**src/rtl/dmem_arbiter.sv**
```systemverilog
// dmem_arbiter: shares a single-port data memory between the MEM stage and a debug port,
// alternating grants under contention, range-checking addresses and counting accesses.
module dmem_arbiter #(
  parameter int DEPTH = 64,
  parameter int CNT_W = 16
) (
  input  logic             clk,
  input  logic             rst_n,
  input  logic             cpu_req,
  input  logic             cpu_we,
  input  logic [31:0]      cpu_addr,
  input  logic [31:0]      cpu_wdata,
  output logic             cpu_ack,
  output logic             cpu_err,
  output logic [31:0]      cpu_rdata,
  output logic             cpu_stall,
  input  logic             dbg_req,
  input  logic             dbg_we,
  input  logic [31:0]      dbg_addr,
  input  logic [31:0]      dbg_wdata,
  output logic             dbg_ack,
  output logic             dbg_err,
  output logic [31:0]      dbg_rdata,
  output logic             mem_rd,
  output logic             mem_wr,
  output logic [31:0]      mem_addr,
  output logic [31:0]      mem_wdata,
  input  logic [31:0]      mem_rdata,
  output logic [CNT_W-1:0] cpu_cnt,
  output logic [CNT_W-1:0] dbg_cnt
);
  typedef enum logic [1:0] {IDLE, G_CPU, G_DBG} state_t;
  state_t state, state_nx;
  logic own_cpu, own_dbg, go, we, inr;
  always_ff @(posedge clk) begin
    if (!rst_n) begin
      state   <= IDLE;
      cpu_cnt <= '0;
      dbg_cnt <= '0;
    end else begin
      state <= state_nx;
      if (cpu_ack && !cpu_err && !(&cpu_cnt)) cpu_cnt <= cpu_cnt + CNT_W'(1);
      if (dbg_ack && !dbg_err && !(&dbg_cnt)) dbg_cnt <= dbg_cnt + CNT_W'(1);
    end
  end
  // the current owner is excluded from the next grant, so contention alternates
  always_comb begin
    state_nx  = (state != G_CPU && cpu_req) ? G_CPU : (state != G_DBG && dbg_req) ? G_DBG : IDLE;
    own_cpu   = state == G_CPU;
    own_dbg   = state == G_DBG;
    mem_addr  = own_cpu ? cpu_addr : own_dbg ? dbg_addr : 32'h0;
    mem_wdata = own_cpu ? cpu_wdata : own_dbg ? dbg_wdata : 32'h0;
    we        = own_dbg ? dbg_we : cpu_we;
    inr       = mem_addr < 32'(DEPTH);
    go        = rst_n && ((own_cpu && cpu_req) || (own_dbg && dbg_req));
    mem_rd    = go && !we && inr;
    mem_wr    = go && we && inr;
    cpu_ack   = go && own_cpu;
    dbg_ack   = go && own_dbg;
    cpu_err   = cpu_ack && !inr;
    dbg_err   = dbg_ack && !inr;
    cpu_rdata = (cpu_ack && mem_rd) ? mem_rdata : 32'h0;
    dbg_rdata = (dbg_ack && mem_rd) ? mem_rdata : 32'h0;
    cpu_stall = cpu_req && !cpu_ack;
  end
endmodule

```
**config.mk**
```make
export PLATFORM = asap7
export DESIGN_NAME = dmem_arbiter
export DESIGN_NICKNAME = d
export VERILOG_FILES = /design/src/rtl/dmem_arbiter.sv
export SDC_FILE = /design/constraint.sdc
export NUM_CORES = 1
export LEC_CHECK = 0
export ABC_AREA = 1
export CELL_PAD_IN_SITES_DETAIL_PLACEMENT = 0
export CELL_PAD_IN_SITES_GLOBAL_PLACEMENT = 2
export CORE_ASPECT_RATIO = 0.75
export CORE_MARGIN = 1
export CORE_UTILIZATION = 32
export CORNER = TC
export CTS_BUF_LIST = BUFx8_ASAP7_75t_R
export CTS_CLUSTER_SIZE = 14
export DETAILED_ROUTE_END_ITERATION = 8
export DONT_BUFFER_PORTS = 1
export PLACE_DENSITY_LB_ADDON = 0.1
export SYNTH_ARGS = -nofsm -noshare
export SYNTH_HDL_FRONTEND = slang
export SYNTH_SLANG_ARGS = --single-unit
export TNS_END_PERCENT = 20
```
**constraint.sdc**
```tcl
# times in ps, capacitances in fF
create_clock -name clk -period 390 [get_ports clk]
set_input_delay 19.5 -clock clk [delete_from_list [all_inputs] [get_ports clk]]
set_output_delay 19.5 -clock clk [all_outputs]
set_load 0.5 [all_outputs]
```
**asap7_excerpts/config.mk**
```make
# From asap7/config.mk (excerpt)
# A value set with ?= is a default, which the design's own settings replace.
export DONT_USE_CELLS          = *x1p*_ASAP7* *xp*_ASAP7*
export DONT_USE_CELLS          += SDF* ICG*
export PLACE_DENSITY ?= 0.60
export MIN_ROUTING_LAYER       ?= M2
export MIN_CLK_ROUTING_LAYER   ?= M4
export MAX_ROUTING_LAYER       ?= M7
```
**asap7_excerpts/tech.lef**
```lef
# From asap7/lef/asap7_tech_1x_201209.lef (excerpt)
LAYER M2
  TYPE ROUTING ;
  DIRECTION HORIZONTAL ;
  WIDTH 0.018 ;
  PITCH 0.045 0.036 ;
END M2
LAYER M3
  TYPE ROUTING ;
  DIRECTION VERTICAL ;
  PITCH 0.036 ;
  WIDTH 0.018 ;
END M3
LAYER M4
  TYPE ROUTING ;
  DIRECTION HORIZONTAL ;
  PITCH 0.048 ;
  WIDTH 0.024 ;
END M4
LAYER M5
  TYPE ROUTING ;
  DIRECTION VERTICAL ;
  PITCH 0.048 ;
  WIDTH 0.024 ;
END M5
LAYER M6
  TYPE ROUTING ;
  DIRECTION HORIZONTAL ;
  PITCH 0.064 ;
  WIDTH 0.032 ;
END M6
LAYER M7
  TYPE ROUTING ;
  DIRECTION VERTICAL ;
  PITCH 0.064 ;
  WIDTH 0.032 ;
  TYPE ROUTING ;
  DIRECTION VERTICAL ;
END M7
# From asap7/lef/asap7sc7p5t_28_R_1x_220121a.lef (excerpt)
SITE asap7sc7p5t
  CLASS CORE ;
  SIZE 0.054 BY 0.270 ;
END asap7sc7p5t
```
**asap7_excerpts/setRC.tcl**
```tcl
# From asap7/setRC.tcl (excerpt)
# kohm/um and fF/um, for estimates until the routed wires are extracted.
set_layer_rc -layer M2 -resistance 4.62311E-02 -capacitance 1.84542E-01
set_layer_rc -layer M3 -resistance 3.63251E-02 -capacitance 1.53955E-01
set_layer_rc -layer M4 -resistance 2.03083E-02 -capacitance 1.89434E-01
set_layer_rc -layer M5 -resistance 1.93005E-02 -capacitance 1.71593E-01
set_layer_rc -layer M6 -resistance 1.18619E-02 -capacitance 1.76146E-01
set_layer_rc -layer M7 -resistance 1.25311E-02 -capacitance 1.47030E-01
set_wire_rc -signal -resistance 3.23151E-02 -capacitance 1.73323E-01
set_wire_rc -clock -resistance 5.13971E-02 -capacitance 1.44549E-01
```
**asap7_excerpts/cells.lib**
```liberty
/* Parts of the Liberty data used for synthesis and timing (excerpt, values as in the source).
   Cells: for some kinds of gate, the type with the most total area after synthesis of the first
   run. It also covers part of the worst setup path after synthesis of the first run. Delay tables
   are given for some arcs of that path. Further tables are examples, with their first few index
   points only. All files have the units and conditions of the first. Everything else is left out.
   */
/* asap7/lib/NLDM/asap7sc7p5t_AO_RVT_TT_nldm_211120.lib.gz */
library (asap7sc7p5t_AO_RVT_TT_nldm_211120) {
  delay_model : table_lookup;
  capacitive_load_unit (1,ff);
  leakage_power_unit : "1pW";
  time_unit : "1ps";
  voltage_unit : "1V";
  nom_temperature : 25;
  nom_voltage : 0.7;
  operating_conditions (PVT_0P7V_25C) {
    process : 1;
    temperature : 25;
    voltage : 0.7;
  }
  cell (AO22x1_ASAP7_75t_R) {
    area : 0.13122;
    leakage_power () {
      value : 109.675;
    }
    pin (Y) {
      direction : output;
      function : "(A1 * A2) + (B1 * B2)";
    }
    pin (A1) {
      direction : input;
      capacitance : 0.373286;
      rise_capacitance : 0.373286;
      fall_capacitance : 0.372736;
    }
    pin (A2) {
      direction : input;
      capacitance : 0.408576;
      rise_capacitance : 0.404259;
      fall_capacitance : 0.408576;
    }
    pin (B1) {
      direction : input;
      capacitance : 0.396932;
      rise_capacitance : 0.396932;
      fall_capacitance : 0.391589;
    }
    pin (B2) {
      direction : input;
      capacitance : 0.423442;
      rise_capacitance : 0.423442;
      fall_capacitance : 0.423239;
    }
  }
}
/* asap7/lib/NLDM/asap7sc7p5t_SEQ_RVT_TT_nldm_220123.lib */
library (asap7sc7p5t_SEQ_RVT_TT_nldm_220123) {
  power_lut_template (passive_power_template_7x1) {
    variable_1 : input_transition_time;
  }
  cell (DFFHQNx1_ASAP7_75t_R) {
    area : 0.2916;
    leakage_power () {
      value : 229.737;
    }
    pin (QN) {
      direction : output;
      function : "IQN";
    }
    pin (CLK) {
      direction : input;
      capacitance : 0.474736;
      rise_capacitance : 0.474467;
      fall_capacitance : 0.474736;
      internal_power () {
        when : "(!D * !QN)";
        fall_power (passive_power_template_7x1) {
          index_1 ("5, 10, 20");
          values ( \
            "0.573837, 0.570405, 0.564506" \
          );
        }
      }
    }
    pin (D) {
      direction : input;
      capacitance : 0.558822;
      rise_capacitance : 0.558822;
      fall_capacitance : 0.555706;
    }
    ff (IQN,IQNN) {
      clocked_on : "CLK";
      next_state : "!D";
    }
  }
}
/* asap7/lib/NLDM/asap7sc7p5t_SIMPLE_RVT_TT_nldm_211120.lib.gz */
library (asap7sc7p5t_SIMPLE_RVT_TT_nldm_211120) {
  lu_table_template (delay_template_7x7_x1) {
    variable_1 : input_net_transition;
    variable_2 : total_output_net_capacitance;
  }
  power_lut_template (power_template_7x7_x1) {
    variable_1 : input_transition_time;
    variable_2 : total_output_net_capacitance;
  }
  cell (AND2x2_ASAP7_75t_R) {
    area : 0.08748;
    pin (Y) {
      direction : output;
      function : "(A * B)";
      timing () {
        related_pin : "A";
        timing_sense : positive_unate;
        timing_type : combinational;
        cell_fall (delay_template_7x7_x1) {
          index_1 ("5, 10, 20, 40, 80, 160, 320");
          index_2 ("1.44, 2.88, 5.76, 11.52, 23.04, 46.08, 92.16");
          values ( \
            "19.9919, 23.1239, 28.4419, 38.1415, 57.0317, 94.551, 169.473", \
            "21.725, 24.9537, 30.1952, 40.002, 58.8645, 96.4032, 171.287", \
            "25.4196, 28.5315, 33.8085, 43.554, 62.4467, 99.9708, 174.893", \
            "32.0602, 35.2617, 40.5906, 50.3558, 69.2527, 106.786, 181.715", \
            "42.0096, 45.4473, 51.0381, 60.9304, 79.8153, 117.313, 192.227", \
            "56.0245, 59.8294, 65.762, 75.786, 94.7709, 132.358, 207.182", \
            "75.3548, 79.7091, 86.2756, 96.7841, 115.751, 153.2, 228.1" \
          );
        }
      }
    }
    pin (A) {
      direction : input;
      capacitance : 0.483326;
      rise_capacitance : 0.483326;
      fall_capacitance : 0.470103;
    }
    pin (B) {
      direction : input;
      capacitance : 0.526322;
      rise_capacitance : 0.526025;
      fall_capacitance : 0.526322;
    }
  }
  cell (NAND2x1_ASAP7_75t_R) {
    area : 0.08748;
    pin (Y) {
      direction : output;
      function : "(!A) + (!B)";
      timing () {
        related_pin : "B";
        timing_sense : negative_unate;
        timing_type : combinational;
        cell_rise (delay_template_7x7_x1) {
          index_1 ("5, 10, 20, 40, 80, 160, 320");
          index_2 ("0.72, 1.44, 2.88, 5.76, 11.52, 23.04, 46.08");
          values ( \
            "8.419, 11.4826, 17.3441, 28.825, 51.5979, 97.0323, 187.847", \
            "10.162, 13.1686, 19.0423, 30.5922, 53.3917, 98.8044, 189.635", \
            "13.3084, 16.7799, 22.6515, 34.1504, 57.0868, 102.469, 193.251", \
            "17.7759, 22.5123, 29.8862, 41.8162, 64.6018, 110.272, 200.694", \
            "24.1527, 30.6965, 40.686, 55.8825, 79.3889, 124.63, 215.237", \
            "33.4962, 42.2914, 56.0224, 77.1194, 108.249, 155.287, 246.146", \
            "47.5216, 58.9688, 78.0247, 106.629, 149.89, 212.137, 307.112" \
          );
        }
      }
    }
    pin (A) {
      direction : input;
      capacitance : 0.990183;
      rise_capacitance : 0.990183;
      fall_capacitance : 0.953971;
    }
    pin (B) {
      direction : input;
      capacitance : 0.990331;
      rise_capacitance : 0.988843;
      fall_capacitance : 0.990331;
    }
  }
  cell (NOR2x1_ASAP7_75t_R) {
    area : 0.08748;
    leakage_power () {
      value : 82.0628;
    }
    pin (Y) {
      direction : output;
      function : "(!A * !B)";
      internal_power () {
        related_pin : "B";
        rise_power (power_template_7x7_x1) {
          index_1 ("5, 10");
          index_2 ("0.72, 1.44");
          values ( \
            "0.228081, 0.232551", \
            "0.22085, 0.227728" \
          );
        }
      }
    }
    pin (A) {
      direction : input;
      capacitance : 1.00136;
      rise_capacitance : 0.963743;
      fall_capacitance : 1.00136;
    }
    pin (B) {
      direction : input;
      capacitance : 1.01718;
      rise_capacitance : 1.01718;
      fall_capacitance : 1.01471;
    }
  }
}
```
Word-level counts from Yosys, hierarchy flattened
Index checks and enable logic that the tools add are counted.
{"block": "classes", "add_sub_neg": 2, "multipliers": 0, "n_div": 0, "n_lt_le_gt_ge": 1, "eq_ne": 4, "shifts": 0, "n_mux": 9, "n_bitwise": 1, "n_reduce_logical": 31}
{"op": "2-to-1 mux 32 bit", "n": 6}
{"op": "adder 16 x 1 -> 16 bit, second input constant", "n": 2}
{"op": "less-than comparator 32 x 7 -> 1 bit, second input constant", "n": 1}
{"op": "AND reduction 16 bit", "n": 2}
{"op": "logical AND 1 bit", "n": 20}
{"op": "logical NOT 1 bit", "n": 7}
{"op": "equality test 2 x 1 -> 1 bit, second input constant", "n": 1}
{"op": "equality test 2 bit, second input constant", "n": 1}
{"op": "2-to-1 mux 1 bit", "n": 2}
{"op": "2-to-1 mux 2 bit", "n": 1}
{"op": "inequality test 2 x 1 -> 1 bit, second input constant", "n": 1}
{"op": "inequality test 2 bit, second input constant", "n": 1}
{"op": "OR reduction 2 bit", "n": 1}
{"op": "logical OR 1 bit", "n": 1}
{"op": "inverter 1 bit", "n": 1}
{"block": "word_totals", "reg_bits": 34, "latchBits": 0, "ramBits": 0, "romBits": 0, "in_bits": 166, "elab_cells": 52, "memories": 0}

Logic depth before layout (Yosys ltp)
Gate-level depths: netlist of the first run.
{"block": "depth", "ltp_word": 9, "depth_mapped": 14, "ltp_nobuf": 12}

Worst setup path before layout of the first run
No wires, ideal clock.
{"block": "synth_timing", "path_type": "reg2reg", "start": "reg cpu_cnt[0]", "end": "reg cpu_cnt[10]", "setup_time_ps": 21.5, "t_arrival_ps": 356.2, "t_required_ps": 368.5, "setup_slack_ps": 12.3, "stages_incl_launch_ff": 10, "path_buffers": 1, "period_less_slack_ps": 377.7, "path_cell_list": "DFFHQNx1 -> NOR2x1 -> AND2x2 -> AND4x1 -> NAND2x1 -> NOR2x1 -> INVx1 -> BUFx2 -> NAND3x1 -> AOI21x1"}
{"block": "synth_between", "elab_chain_len": 3, "word_cells_on_any_way": 4, "cone_classes": "add/sub (1); reduce/logical (3)"}
{"item": "start, declared", "line": "29", "text": "output logic [CNT_W-1:0] cpu_cnt,"}
{"item": "start signal, assigned", "line": "42", "text": "if (cpu_ack && !cpu_err && !(&cpu_cnt)) cpu_cnt <= cpu_cnt + CNT_W'(1);"}
{"item": "branches (longest 3 deep; another with adder 16 x 1 -> 16 bit)"}
Several ways; the timed one is not identified.
A chain may end at the register's enable or synchronous reset.

Final worst setup path of the first run
{"block": "layout_timing", "start": "reg state[0]", "end": "out cpu_rdata[8]"}
{"block": "layout_between", "elab_chain_len": 8, "word_cells_on_any_way": 16, "cone_classes": "order compare (1); eq/ne (2); mux (4); reduce/logical (9)"}
{"item": "start, declared", "line": "33", "text": "state_t state, state_nx;"}
{"item": "start signal, assigned", "line": "41", "text": "state <= state_nx;"}
{"item": "branches (longest 6 deep; another with less-than comparator 32 x 7 -> 1 bit)"}
{"item": "logical AND 1 bit *", "line": "62", "text": "cpu_rdata = (cpu_ack && mem_rd) ? mem_rdata : 32'h0;"}
{"item": "2-to-1 mux 32 bit *", "line": "62"}
{"item": "end, declared", "line": "15", "text": "output logic [31:0] cpu_rdata,"}
Every way passes the cells marked *.

The excerpt's cells in the synthesized netlist of the first run
{"cell": "DFFHQNx1", "n": 34, "total_area_um2": 9.914}
{"cell": "NOR2x1", "n": 82, "total_area_um2": 7.173}
{"cell": "AO22x1", "n": 38, "total_area_um2": 4.986}
{"cell": "NAND2x1", "n": 45, "total_area_um2": 3.937}
{"cell": "AND2x2", "n": 6, "total_area_um2": 0.525}
{"cell": "types not in the excerpt (23)", "n": 337, "total_area_um2": 35.342}
{"cell": "all cells", "n": 542, "total_area_um2": 61.878}

Slew, load and delay along the worst setup path after synthesis of the first run
No wires, ideal clock.
{"block": "synth_path_start", "path_type": "reg2reg", "launch_clock_arrival_ps": 0.0}
{"cell": "DFFHQNx1", "pins": "CLK -> QN", "edge_in_out": "rise -> rise", "input_slew_ps": 0.0, "load_fF": 3.68, "cell_delay_ps": 61.7, "out_arrival_ps": 61.7}
{"cell": "NOR2x1", "pins": "A -> Y", "edge_in_out": "rise -> fall", "input_slew_ps": 43.7, "load_fF": 2.97, "cell_delay_ps": 29.3, "out_arrival_ps": 91.0}
{"cell": "AND2x2", "pins": "A -> Y", "edge_in_out": "fall -> fall", "input_slew_ps": 32.0, "load_fF": 3.69, "cell_delay_ps": 34.1, "out_arrival_ps": 125.0}
{"cell": "AND4x1", "pins": "A -> Y", "edge_in_out": "fall -> fall", "input_slew_ps": 17.6, "load_fF": 2.50, "cell_delay_ps": 24.7, "out_arrival_ps": 149.7}
{"cell": "NAND2x1", "pins": "B -> Y", "edge_in_out": "fall -> rise", "input_slew_ps": 20.0, "load_fF": 2.87, "cell_delay_ps": 22.6, "out_arrival_ps": 172.4}
{"cell": "NOR2x1", "pins": "B -> Y", "edge_in_out": "rise -> fall", "input_slew_ps": 33.3, "load_fF": 7.74, "cell_delay_ps": 40.4, "out_arrival_ps": 212.8}
{"cell": "INVx1", "pins": "A -> Y", "edge_in_out": "fall -> rise", "input_slew_ps": 57.2, "load_fF": 8.04, "cell_delay_ps": 55.3, "out_arrival_ps": 268.1}
{"cell": "BUFx2", "pins": "A -> Y", "edge_in_out": "rise -> rise", "input_slew_ps": 78.7, "load_fF": 12.60, "cell_delay_ps": 58.1, "out_arrival_ps": 326.2}
{"cell": "NAND3x1", "pins": "B -> Y", "edge_in_out": "rise -> fall", "input_slew_ps": 59.2, "load_fF": 0.96, "cell_delay_ps": 16.9, "out_arrival_ps": 343.2}
{"cell": "AOI21x1", "pins": "A2 -> Y", "edge_in_out": "fall -> rise", "input_slew_ps": 18.4, "load_fF": 0.56, "cell_delay_ps": 13.0, "out_arrival_ps": 356.2}
{"block": "synth_capture", "t_arrival_ps": 356.2, "t_required_ps": 368.5, "setup_slack_ps": 12.3}

==> results of run 1 <==
through the flow:
stage / cells / instance area, µm²
global route: 668 / 69.1
finish: 668 / 69.1
global placement: 633 / 64.4
floorplan: 542 / 61.9
detailed placement: 633 / 64.4
CTS: 667 / 69.0
flip-flops by register name (all words and copies together) (netlist names):
| register | count |
|---|---|
| cpu_cnt | 16 |
| state | 2 |
| dbg_cnt | 16 |
what timing repair did:
action | 4_1_cts | 5_1_grt
gates cloned | 7 | 0
hold buffers | 5 | 0
resized for setup | 19 | 1
hold endpoints to repair | 2 | 0
setup buffers | 16 | 1
pin swaps | 8 | 3
setup endpoints to repair | 93 | 80
cells in the final DEF, fill, tap and decap left out, types with 27 or more instances in the layout:
cell type	count
NAND3x1	27
AOI21x1	33
INVx1	105
AO22x1	38
BUFx3	39
NAND2x1	45
DFFHQNx1	33
NOR2x1	83
OAI21x1	31
NOR2x2	37
kinds of logic (layout without fill, tap and decap cells):
group                  count (synthesis)  count (layout)  share of synthesized area, %
AND/OR/NAND/NOR                      223             226                          39.9
buffers and inverters                140             175                          13.5
AO/OA/AOI/OAI                        120             120                          24.1
flip-flops                            34              34                          16.0
XOR/XNOR                              25              25                          6.48
cell usage after synthesis (all sizes together):
master / instances
OA21: 3
NAND3: 28
AND2: 6
AOI21: 33
NOR3: 4
AO22: 38
AND3: 9
XOR2: 25
AO21: 1
OAI22: 10
NAND2: 53
AOI22: 4
DFFHQN: 34
BUF: 32
OR3: 1
INV: 108
OR4: 1
AND4: 4
NOR2: 117
OAI21: 31
cell type report:
type / instances / area, µm² / area share [%]
clock buffers: 6 / 1.05 / 1.52
multi-input cells: 371 / 44.0 / 63.6
repair buffers: 61 / 6.63 / 9.60
flip-flops and latches: 34 / 9.93 / 14.4
well taps: 88 / 2.57 / 3.71
inverters: 108 / 4.94 / 7.15
tightest hold or removal path, delay by kind of cell:
family | cells | cell delay (ps)
buffers and inverters | 2 | 33
and+or+nand+nor | 1 | 15
report_power, final:
part | switching [mW] | leakage, nW | internal, mW
combinational | 0.0418 | 54.7 | 0.0268
sequential | 0.000323 | 7.50 | 0.104
clock | 0.0358 | 1.43 | 0.0522
total | 0.0780 | 63.6 | 0.183
worst max-delay path by stage:
| stage | start | to | slack, ps |
|---|---|---|---|
| 4_1_cts | state[0] | cpu_rdata[6] | -29 |
| 2_1_floorplan | cpu_cnt[0] | cpu_cnt[10] | 12 |
| 5_1_grt | state[0] | cpu_rdata[8] | -46 |
| 6_report | state[0] | cpu_rdata[8] | -28 |
| 3_3_place_gp | state[0] | cpu_rdata[16] | -15 |
| 3_5_place_dp | state[0] | cpu_rdata[18] | -22 |
metal layers:
| metal | part of all wire (%) | up-vias | GRT usage, % |
|---|---|---|---|
| M5 | 11 | 0 | 3.88 |
| M2 | 36 | 2323 | 17.3 |
| M7 | 0 | - | 0 |
| M6 | 0 | 0 | 0 |
| M4 | 14 | 207 | 3.97 |
| M3 | 40 | 395 | 14.3 |
| M1 | - | 1786 | - |
==> results_dict.tcl, run 1 <==
set metrics [dict create \
    whs_path_depth 3 \
    grt_max_degree 34 \
    core-area_um2 190 \
    fin_tns_setup_ps -1013 \
    synthesis.area_um2 61.9 \
    end_kind "output pin" \
    whs_ps 7.04 \
    port-buffer-count 0 \
    first_iter_violations 84 \
    worstHoldPathType "in2reg" \
    place.gp.congestion 0.563 \
    wl_um 1790 \
    cap_violations 0 \
    fin_util_pct 36.4 \
    die_w_um 18.1 \
    via_per_inst 7.05 \
    worstPathCellList "BUFx6f, INVx8, NAND2x2, BUFx6f, OAI22x1, NOR2x1, NAND2x2, NOR3x2, NAND2x2, NOR2x2, NAND2x2, BUFx16f, NOR2x2" \
    skew_ps 1.99 \
    cp_num_cells 13 \
    clk_latency_ps 47 \
    ir_drop_mv 1.75 \
    wl_m4_um 248 \
    p_per_area_mw_per_mm2 3780 \
    drive_gt1_share_pct 26.4 \
    ys_types 28 \
    dieArea_um2 254 \
    min_to "state[1]" \
    clock-sinks 34 \
    n_fill_cell 1007 \
    tightest_slew_ps 215 \
    cp_top_family "simple AND/OR/NAND/NOR gates" \
    r2r_setup_slack_ps 12 \
    wl_m2_um 640 \
    cts_tree "built" \
    grt_use_total_pct 8.00 \
    htree_levels 2 \
    worst_slack_ps -27.6 \
    synth_seq_area_share_pct 16.0 \
    max_stage_delay_ps 67 \
    r2r_cells 14 \
    pin_count 333 \
    cp.buffers_inverters 4 \
    antenna_cells 0 \
    drt-pass1-iter-count 3 \
    fin_crit_sh_pct 107 \
    die_y_um 14.0 \
    ctsLongestPathBuffers 2 \
    vias 4711 \
    numCtsBuffers 5 \
    fin_nets 747 \
    grt_pass1_wl_um 2570 \
    min-delay-start "dbg_req" \
    yosysTopAreaCell "DFFHQNx1" \
    status "finished with violations" \
    synth_top_area_share_pct 16.0 \
    cts-root-buf "BUFx8" \
    syn2layout_area_growth_pct 11.7 \
    start_util_pct 32.6 \
    fmax_mhz 2390 \
    synthCells 542 \
    wl_m3_um 708 \
    worstSetupPathType "reg2out" \
    globalRouteOverflowTotal 0 \
    violations "setup timing" \
    min_period_ps 418 \
    rsz0062_at_grt "yes" \
    power.total_mw 0.261 \
    hpwl_um 1410 \
    slew_violations 0 \
    finalHoldViolCount 0 \
    r2r-start "state[0]" \
    p_leak_nw 63.6 \
    post_drt_wl_per_cell_um 2.67 \
    path_max_fanout 7 \
    cp_slowest_cell "DFFHQNx2" \
    place_ws_ps -22.1 \
    synth_area_leaders "DFFHQNx1 16%, NOR2x1 12%, NOR2x2 8.2%, AO22x1 8.1%, INVx1 7.5%" \
    clk_pin_slew_ps 14 \
    critPathArrivalTime_ps 398 \
    row_count 44 \
    syn_nets 708 \
    grt_pass1_vias 4673 \
    syn_avg_cell_area_um2 0.114 \
    drc_errors 0 \
    synth_warnings 1 \
    crit_required_ps 371 \
    drt.antenna.violating_nets 0 \
    start_kind "register" \
    synth-seq-cells 34 \
    setup_viol 64 \
    slew_headroom_pct 32.8 \
    reg2reg_to "cpu_cnt[1]" \
    cpMostUsedCell "NAND2x2" \
]
(Power assumes the default switching activity.)
==> run 2, diff against run 1 <==
--- a/config.mk
+++ b/config.mk
@@ -17,6 +17,7 @@
 export DETAILED_ROUTE_END_ITERATION = 8
 export DONT_BUFFER_PORTS = 1
 export PLACE_DENSITY_LB_ADDON = 0.1
+export REMOVE_ABC_BUFFERS = 1
 export SYNTH_ARGS = -nofsm -noshare
 export SYNTH_HDL_FRONTEND = slang
 export SYNTH_SLANG_ARGS = --single-unit
==> run 2 against run 1 <==
Effect of this change:
- the flow still finishes with violations (setup timing)
- maximum frequency increased by 2.5%
- combinational power increased by 6.6%
- setup slack improved by 10 ps
- clock power decreased by 3.9%
- utilization increased by 0.92 points
- flip-flop and latch count unchanged
- final area increased by 2.5%
- cell count increased by 2.1%
- first-iteration DRC count decreased by 32%
- global-route usage increased by 0.80 points
- die area unchanged
- critical path type unchanged
- critical endpoint is now cpu_rdata[4]
- largest power group unchanged
==> results_dict.tcl, run 2 (synthesized netlist as in run 1, its figures left out) <==
set metrics [dict create \
    status "finished with violations" \
    violations "setup timing" \
    hpwl_um 1560 \
    drt-pass1-iter-count 2 \
    antenna_cells 0 \
    place_inst 635 \
    post_drt_wl_per_cell_um 2.86 \
    start_kind "register" \
    htree_levels 2 \
    wl_um 1950 \
    fin_tns_setup_ps -589 \
    ir_drop_mv 1.41 \
    via_per_inst 7.05 \
    dieArea_um2 254 \
    largestRegisters "cpu_cnt: 16 flops, dbg_cnt: 16 flops, state: 2 flops" \
    fin_crit_sh_pct 104 \
    pin_count 333 \
    place_ws_ps 7.81 \
    layout_common_cells "107 x INVx1, 75 x NOR2x1, 51 x BUFx3" \
    syn2layout_area_growth_pct 14.5 \
    vias 4805 \
    final_common_cell "INVx1" \
    fmax_mhz 2450 \
    ctsLongestPathBuffers 2 \
    drive_gt1_share_pct 29.0 \
    clock-sinks 34 \
    first_iter_violations 57 \
    worst_slack_ps -17.4 \
    fin_util_pct 37.3 \
    grt_pass1_wl_um 2760 \
    worstSetupPathType "reg2out" \
    fin_cells 682 \
    crit_required_ps 371 \
    drc_errors 0 \
    path_max_fanout 7 \
    p_per_area_mw_per_mm2 3700 \
    skew_ps 2.32 \
    grt_pass1_vias 4820 \
    clk_latency_ps 49 \
    die_y_um 14.0 \
    p_leak_nw 67.4 \
    die_w_um 18.1 \
    whs_ps 1.15 \
    cap_violations 0 \
    tightest_slew_ps 221 \
    numCtsBuffers 5 \
    clk_pin_slew_ps 14 \
    min_period_ps 407 \
    cts-root-buf "BUFx8" \
    drt.antenna.violating_nets 0 \
    port-buffer-count 0 \
    globalRouteOverflowTotal 0 \
    critPathArrivalTime_ps 388 \
    finalHoldViolCount 0 \
    rsz0062_at_grt "yes" \
    slew_violations 0 \
    grt_max_degree 34 \
    start_util_pct 32.6 \
    end_kind "output pin" \
    place.gp.congestion 0.592 \
    core-area_um2 190 \
    fin_nets 759 \
    setup_viol 56 \
    grt_use_total_pct 8.80 \
    cts_tree "built" \
    worstHoldPathType "in2reg" \
    row_count 44 \
    slew_headroom_pct 30.9 \
]
## run 2: where the power goes
group	leakage (nW)	internal (mW)	switching, mW	total, mW
clock	1.32	0.0456	0.0390	0.0846
sequential	7.44	0.104	0.000180	0.104
combinational	58.7	0.0295	0.0437	0.0732
## run 2: cell type report
| type | count | area, µm² |
|---|---|---|
| fill | 985 | 119 |
| clock inverter | 3 | 0.160 |
| multi-input combinational | 369 | 44.1 |
| inverter | 108 | 4.94 |
| clock buffer | 5 | 0.875 |
| timing repair buffer | 75 | 8.24 |
| sequential | 34 | 9.91 |
| tap | 88 | 2.57 |
## run 2: final timing paths
check / from / depth (start not counted) / to / slack, ps
max: state[1] / 13 / cpu_rdata[4] / -17
min: cpu_req / 3 / state[0] / 1
max reg2reg: state[0] / 16 / dbg_cnt[5] / 16
min reg2reg: dbg_cnt[10] / 3 / dbg_cnt[10] / 73
## run 2: stage by stage
step | instance area, µm² | power, mW
3_5_place_dp | 64.9 | 0.171
3_3_place_gp | 64.9 | 0.171
2_1_floorplan | 58.4 | 0.156
4_1_cts | 70.4 | 0.265
6_report | 70.8 | 0.262
5_1_grt | 70.8 | 0.272
## run 2: worst max-delay path: stages (launching register included)
cell and delay [ps]:
DFFHQNx1 52, BUFx6f 27, INVx8 10, NAND2x2 17, BUFx6f 27, OAI22x1 20, NOR2x1 22, NAND2x2 18
NOR3x2 20, NAND2x2 21, NOR2x2 16, NAND2x2 37, BUFx6f 35, NOR2x2 11
## run 2: per-layer routing
metal  routed length, µm  GRT usage, %
M4                   275          5.30
M2                   656          17.2
M3                   789          15.7
M6                     0             0
M7                     0             0
M5                   228          5.39
## run 2: repair_timing
| item | 4_1_cts | 5_1_grt |
|---|---|---|
| resized for setup | 24 | 2 |
| hold buffers | 4 | 0 |
| gates cloned | 7 | 0 |
| hold endpoints to repair | 2 | 0 |
| pin swaps | 17 | 9 |
| endpoints found under the setup margin | 64 | 69 |
| setup buffers | 24 | 4 |
==> run 3, diff against run 2 <==
--- a/config.mk
+++ b/config.mk
@@ -6,17 +6,15 @@
 export NUM_CORES = 1
 export LEC_CHECK = 0
 export ABC_AREA = 1
-export CELL_PAD_IN_SITES_DETAIL_PLACEMENT = 0
-export CELL_PAD_IN_SITES_GLOBAL_PLACEMENT = 2
 export CORE_ASPECT_RATIO = 0.75
 export CORE_MARGIN = 1
-export CORE_UTILIZATION = 32
+export CORE_UTILIZATION = 40
 export CORNER = TC
 export CTS_BUF_LIST = BUFx8_ASAP7_75t_R
 export CTS_CLUSTER_SIZE = 14
 export DETAILED_ROUTE_END_ITERATION = 8
 export DONT_BUFFER_PORTS = 1
-export PLACE_DENSITY_LB_ADDON = 0.1
+export MAX_ROUTING_LAYER = M5
 export REMOVE_ABC_BUFFERS = 1
 export SYNTH_ARGS = -nofsm -noshare
 export SYNTH_HDL_FRONTEND = slang
==> run 3 against run 2 <==
Effect of this change:
- the flow still finishes with violations (setup timing)
- count of clock-buffer cells in the layout stayed put
- total power is 0.12% higher
- sequential power hardly changed
- utilization is 8.2 points higher
- first-iteration DRC count is 19% lower
- largest cell class unchanged
==> results_dict.tcl, run 3 (synthesized netlist as in run 1, its figures left out) <==
set metrics [dict create \
    cp_slowest_cell "DFFHQNx1" \
    multi_input_area_um2 44.0 \
    wl_um 1870 \
    cts-root-buf "BUFx8" \
    worst_slack_ps -16.1 \
    max_stage_delay_ps 58 \
    clk_pin_slew_ps 15 \
    layout_common_cells "105 x INVx1, 82 x NOR2x1, 46 x NAND2x1" \
    die_y_um 12.8 \
    post_drt_wl_per_cell_um 2.84 \
    cts_tree "built" \
    fin_nets 748 \
    grt_use_total_pct 13.2 \
    via_per_inst 7.23 \
    worstSetupPathType "reg2out" \
    n_fill_cell 767 \
    skew_ps 2.51 \
    slew_headroom_pct 30.8 \
    place.gp.congestion 0.669 \
    ir_drop_mv 1.47 \
    crit_required_ps 371 \
    tightest_slew_ps 221 \
    syn2layout_area_growth_pct 10.8 \
    drc_errors 0 \
    worstPathCellList "BUFx6f, BUFx6f, NAND2x2, BUFx6f, OAI22x1, NOR2x1, NAND3x1, NOR2x2, NAND2x2, NOR2x2, NAND2x2, BUFx12f, NOR2x2" \
    p_clk_share_pct 32.8 \
    critPathArrivalTime_ps 387 \
    violations "setup timing" \
    switching_share_pct 32.0 \
    status "finished with violations" \
    p_seq_share_pct 39.7 \
    worstHoldPathType "in2reg" \
    vias 4782 \
    final-seq-area_um2 9.91 \
    slew_violations 0 \
    ctsLongestPathBuffers 2 \
    core-area_um2 151 \
    htree_levels 2 \
    cap_violations 0 \
    fin_cells 661 \
    grt_pass1_vias 4535 \
    power.switching_mw 0.0838 \
    clk_latency_ps 48 \
    pin_count 333 \
    combinationalPowerShare_pct 27.5 \
    antenna_cells 0 \
    grt_pass1_wl_um 2650 \
    first_iter_violations 46 \
    fmax_mhz 2460 \
    intPower_mw 0.178 \
    largestRegisters "cpu_cnt: 16 flops, dbg_cnt: 16 flops, state: 2 flops" \
    drt-pass1-iter-count 4 \
    dieArea_um2 209 \
    port-buffer-count 0 \
    fin_tns_setup_ps -751 \
    finalHoldViolCount 0 \
    clock-sinks 34 \
    setup_viol 64 \
    globalRouteOverflowTotal 0 \
    start_util_pct 41.1 \
    p_leak_nw 62.2 \
    min_period_ps 406 \
    rsz0062_at_grt "yes" \
    place_inst 624 \
    final_common_cell "INVx1" \
    drive_gt1_share_pct 26.4 \
    end_kind "output pin" \
    fin_util_pct 45.5 \
    row_count 39 \
    hpwl_um 1550 \
    grt_max_degree 37 \
    place_ws_ps -8.14 \
    path_max_fanout 14 \
    p_per_area_mw_per_mm2 3820 \
    drt.antenna.violating_nets 0 \
    numCtsBuffers 5 \
    start_kind "register" \
    fin_crit_sh_pct 104 \
    die_w_um 16.4 \
]
==> run 3: changes by cell type in the layout (fill, tap and decap cells not counted), moves of 2 or more <==
cell | previous run | this run
BUFx12f | 4 | 1
INVx1 | 107 | 105
INVx2 | 1 | 3
BUFx3 | 51 | 41
NOR2x1 | 75 | 82
NOR2x2 | 43 | 36
==> run 3: power groups by stage <==
stage | clock network (mW) | registers [mW] | logic (mW)
finish | 0.0859 | 0.104 | 0.0721
global route | 0.0910 | 0.104 | 0.0759
CTS | 0.0874 | 0.104 | 0.0705
detailed placement | 0 | 0.107 | 0.0635
global placement | 0 | 0.107 | 0.0629
floorplan | 0 | 0.109 | 0.0469
==> run 3: worst paths after layout <==
check	cells past startpoint	startpoint	endpoint	slack [ps]
worst max register to register	14	state[1]	dbg_cnt[9]	7
worst min register to register	3	dbg_cnt[10]	dbg_cnt[10]	72
worst max-delay path	13	state[1]	cpu_rdata[4]	-16
worst min-delay path	3	dbg_req	state[1]	6
==> run 3: what timing repair did <==
action	CTS	global route
pin swaps	5	2
cloned	3	0
hold buffers	5	0
gates resized for setup	6	1
setup buffers	13	8
endpoints found under the setup margin	80	64
endpoints found under the hold margin	2	0
==> run 3: stage by stage <==
step | hold slack, ps | area [µm²] | power, mW
finish | 6.48 | 68.6 | 0.262
global route | 5.78 | 68.6 | 0.271
CTS | 5.82 | 67.7 | 0.262
detailed placement | 22.9 | 64.3 | 0.171
global placement | 23.1 | 64.3 | 0.170
floorplan | 22.3 | 58.4 | 0.156
==> run 3: per-layer routing <==
metal  part of all wire, %  vias to the layer above  track usage, %  wire (µm)
M5                      11                        0            6.31        214
M3                      43                      436            18.9        805
M7                       0                        -               -          0
M6                       0                        0               -          0
M1                       -                     1790               -          -
M4                      15                      224            6.22        288
M2                      30                     2332            18.7        566
==> run 3: layout make-up <==
| cell class | count | area share, % |
|---|---|---|
| tap | 78 | 3.32 |
| inverter | 108 | 7.21 |
| clock inverter | 3 | 0.276 |
| sequential | 34 | 14.5 |
| timing repair buffer | 62 | 9.34 |
| clock buffer | 5 | 1.28 |
| multi-input combinational | 371 | 64.1 |
==> run 3: worst max-delay path, delay by kind of cell, from the launching register on <==
kind | cells | cell delay [ps]
buf+inv | 4 | 102
simple gates | 8 | 152
flops | 1 | 58
compound gates | 1 | 16
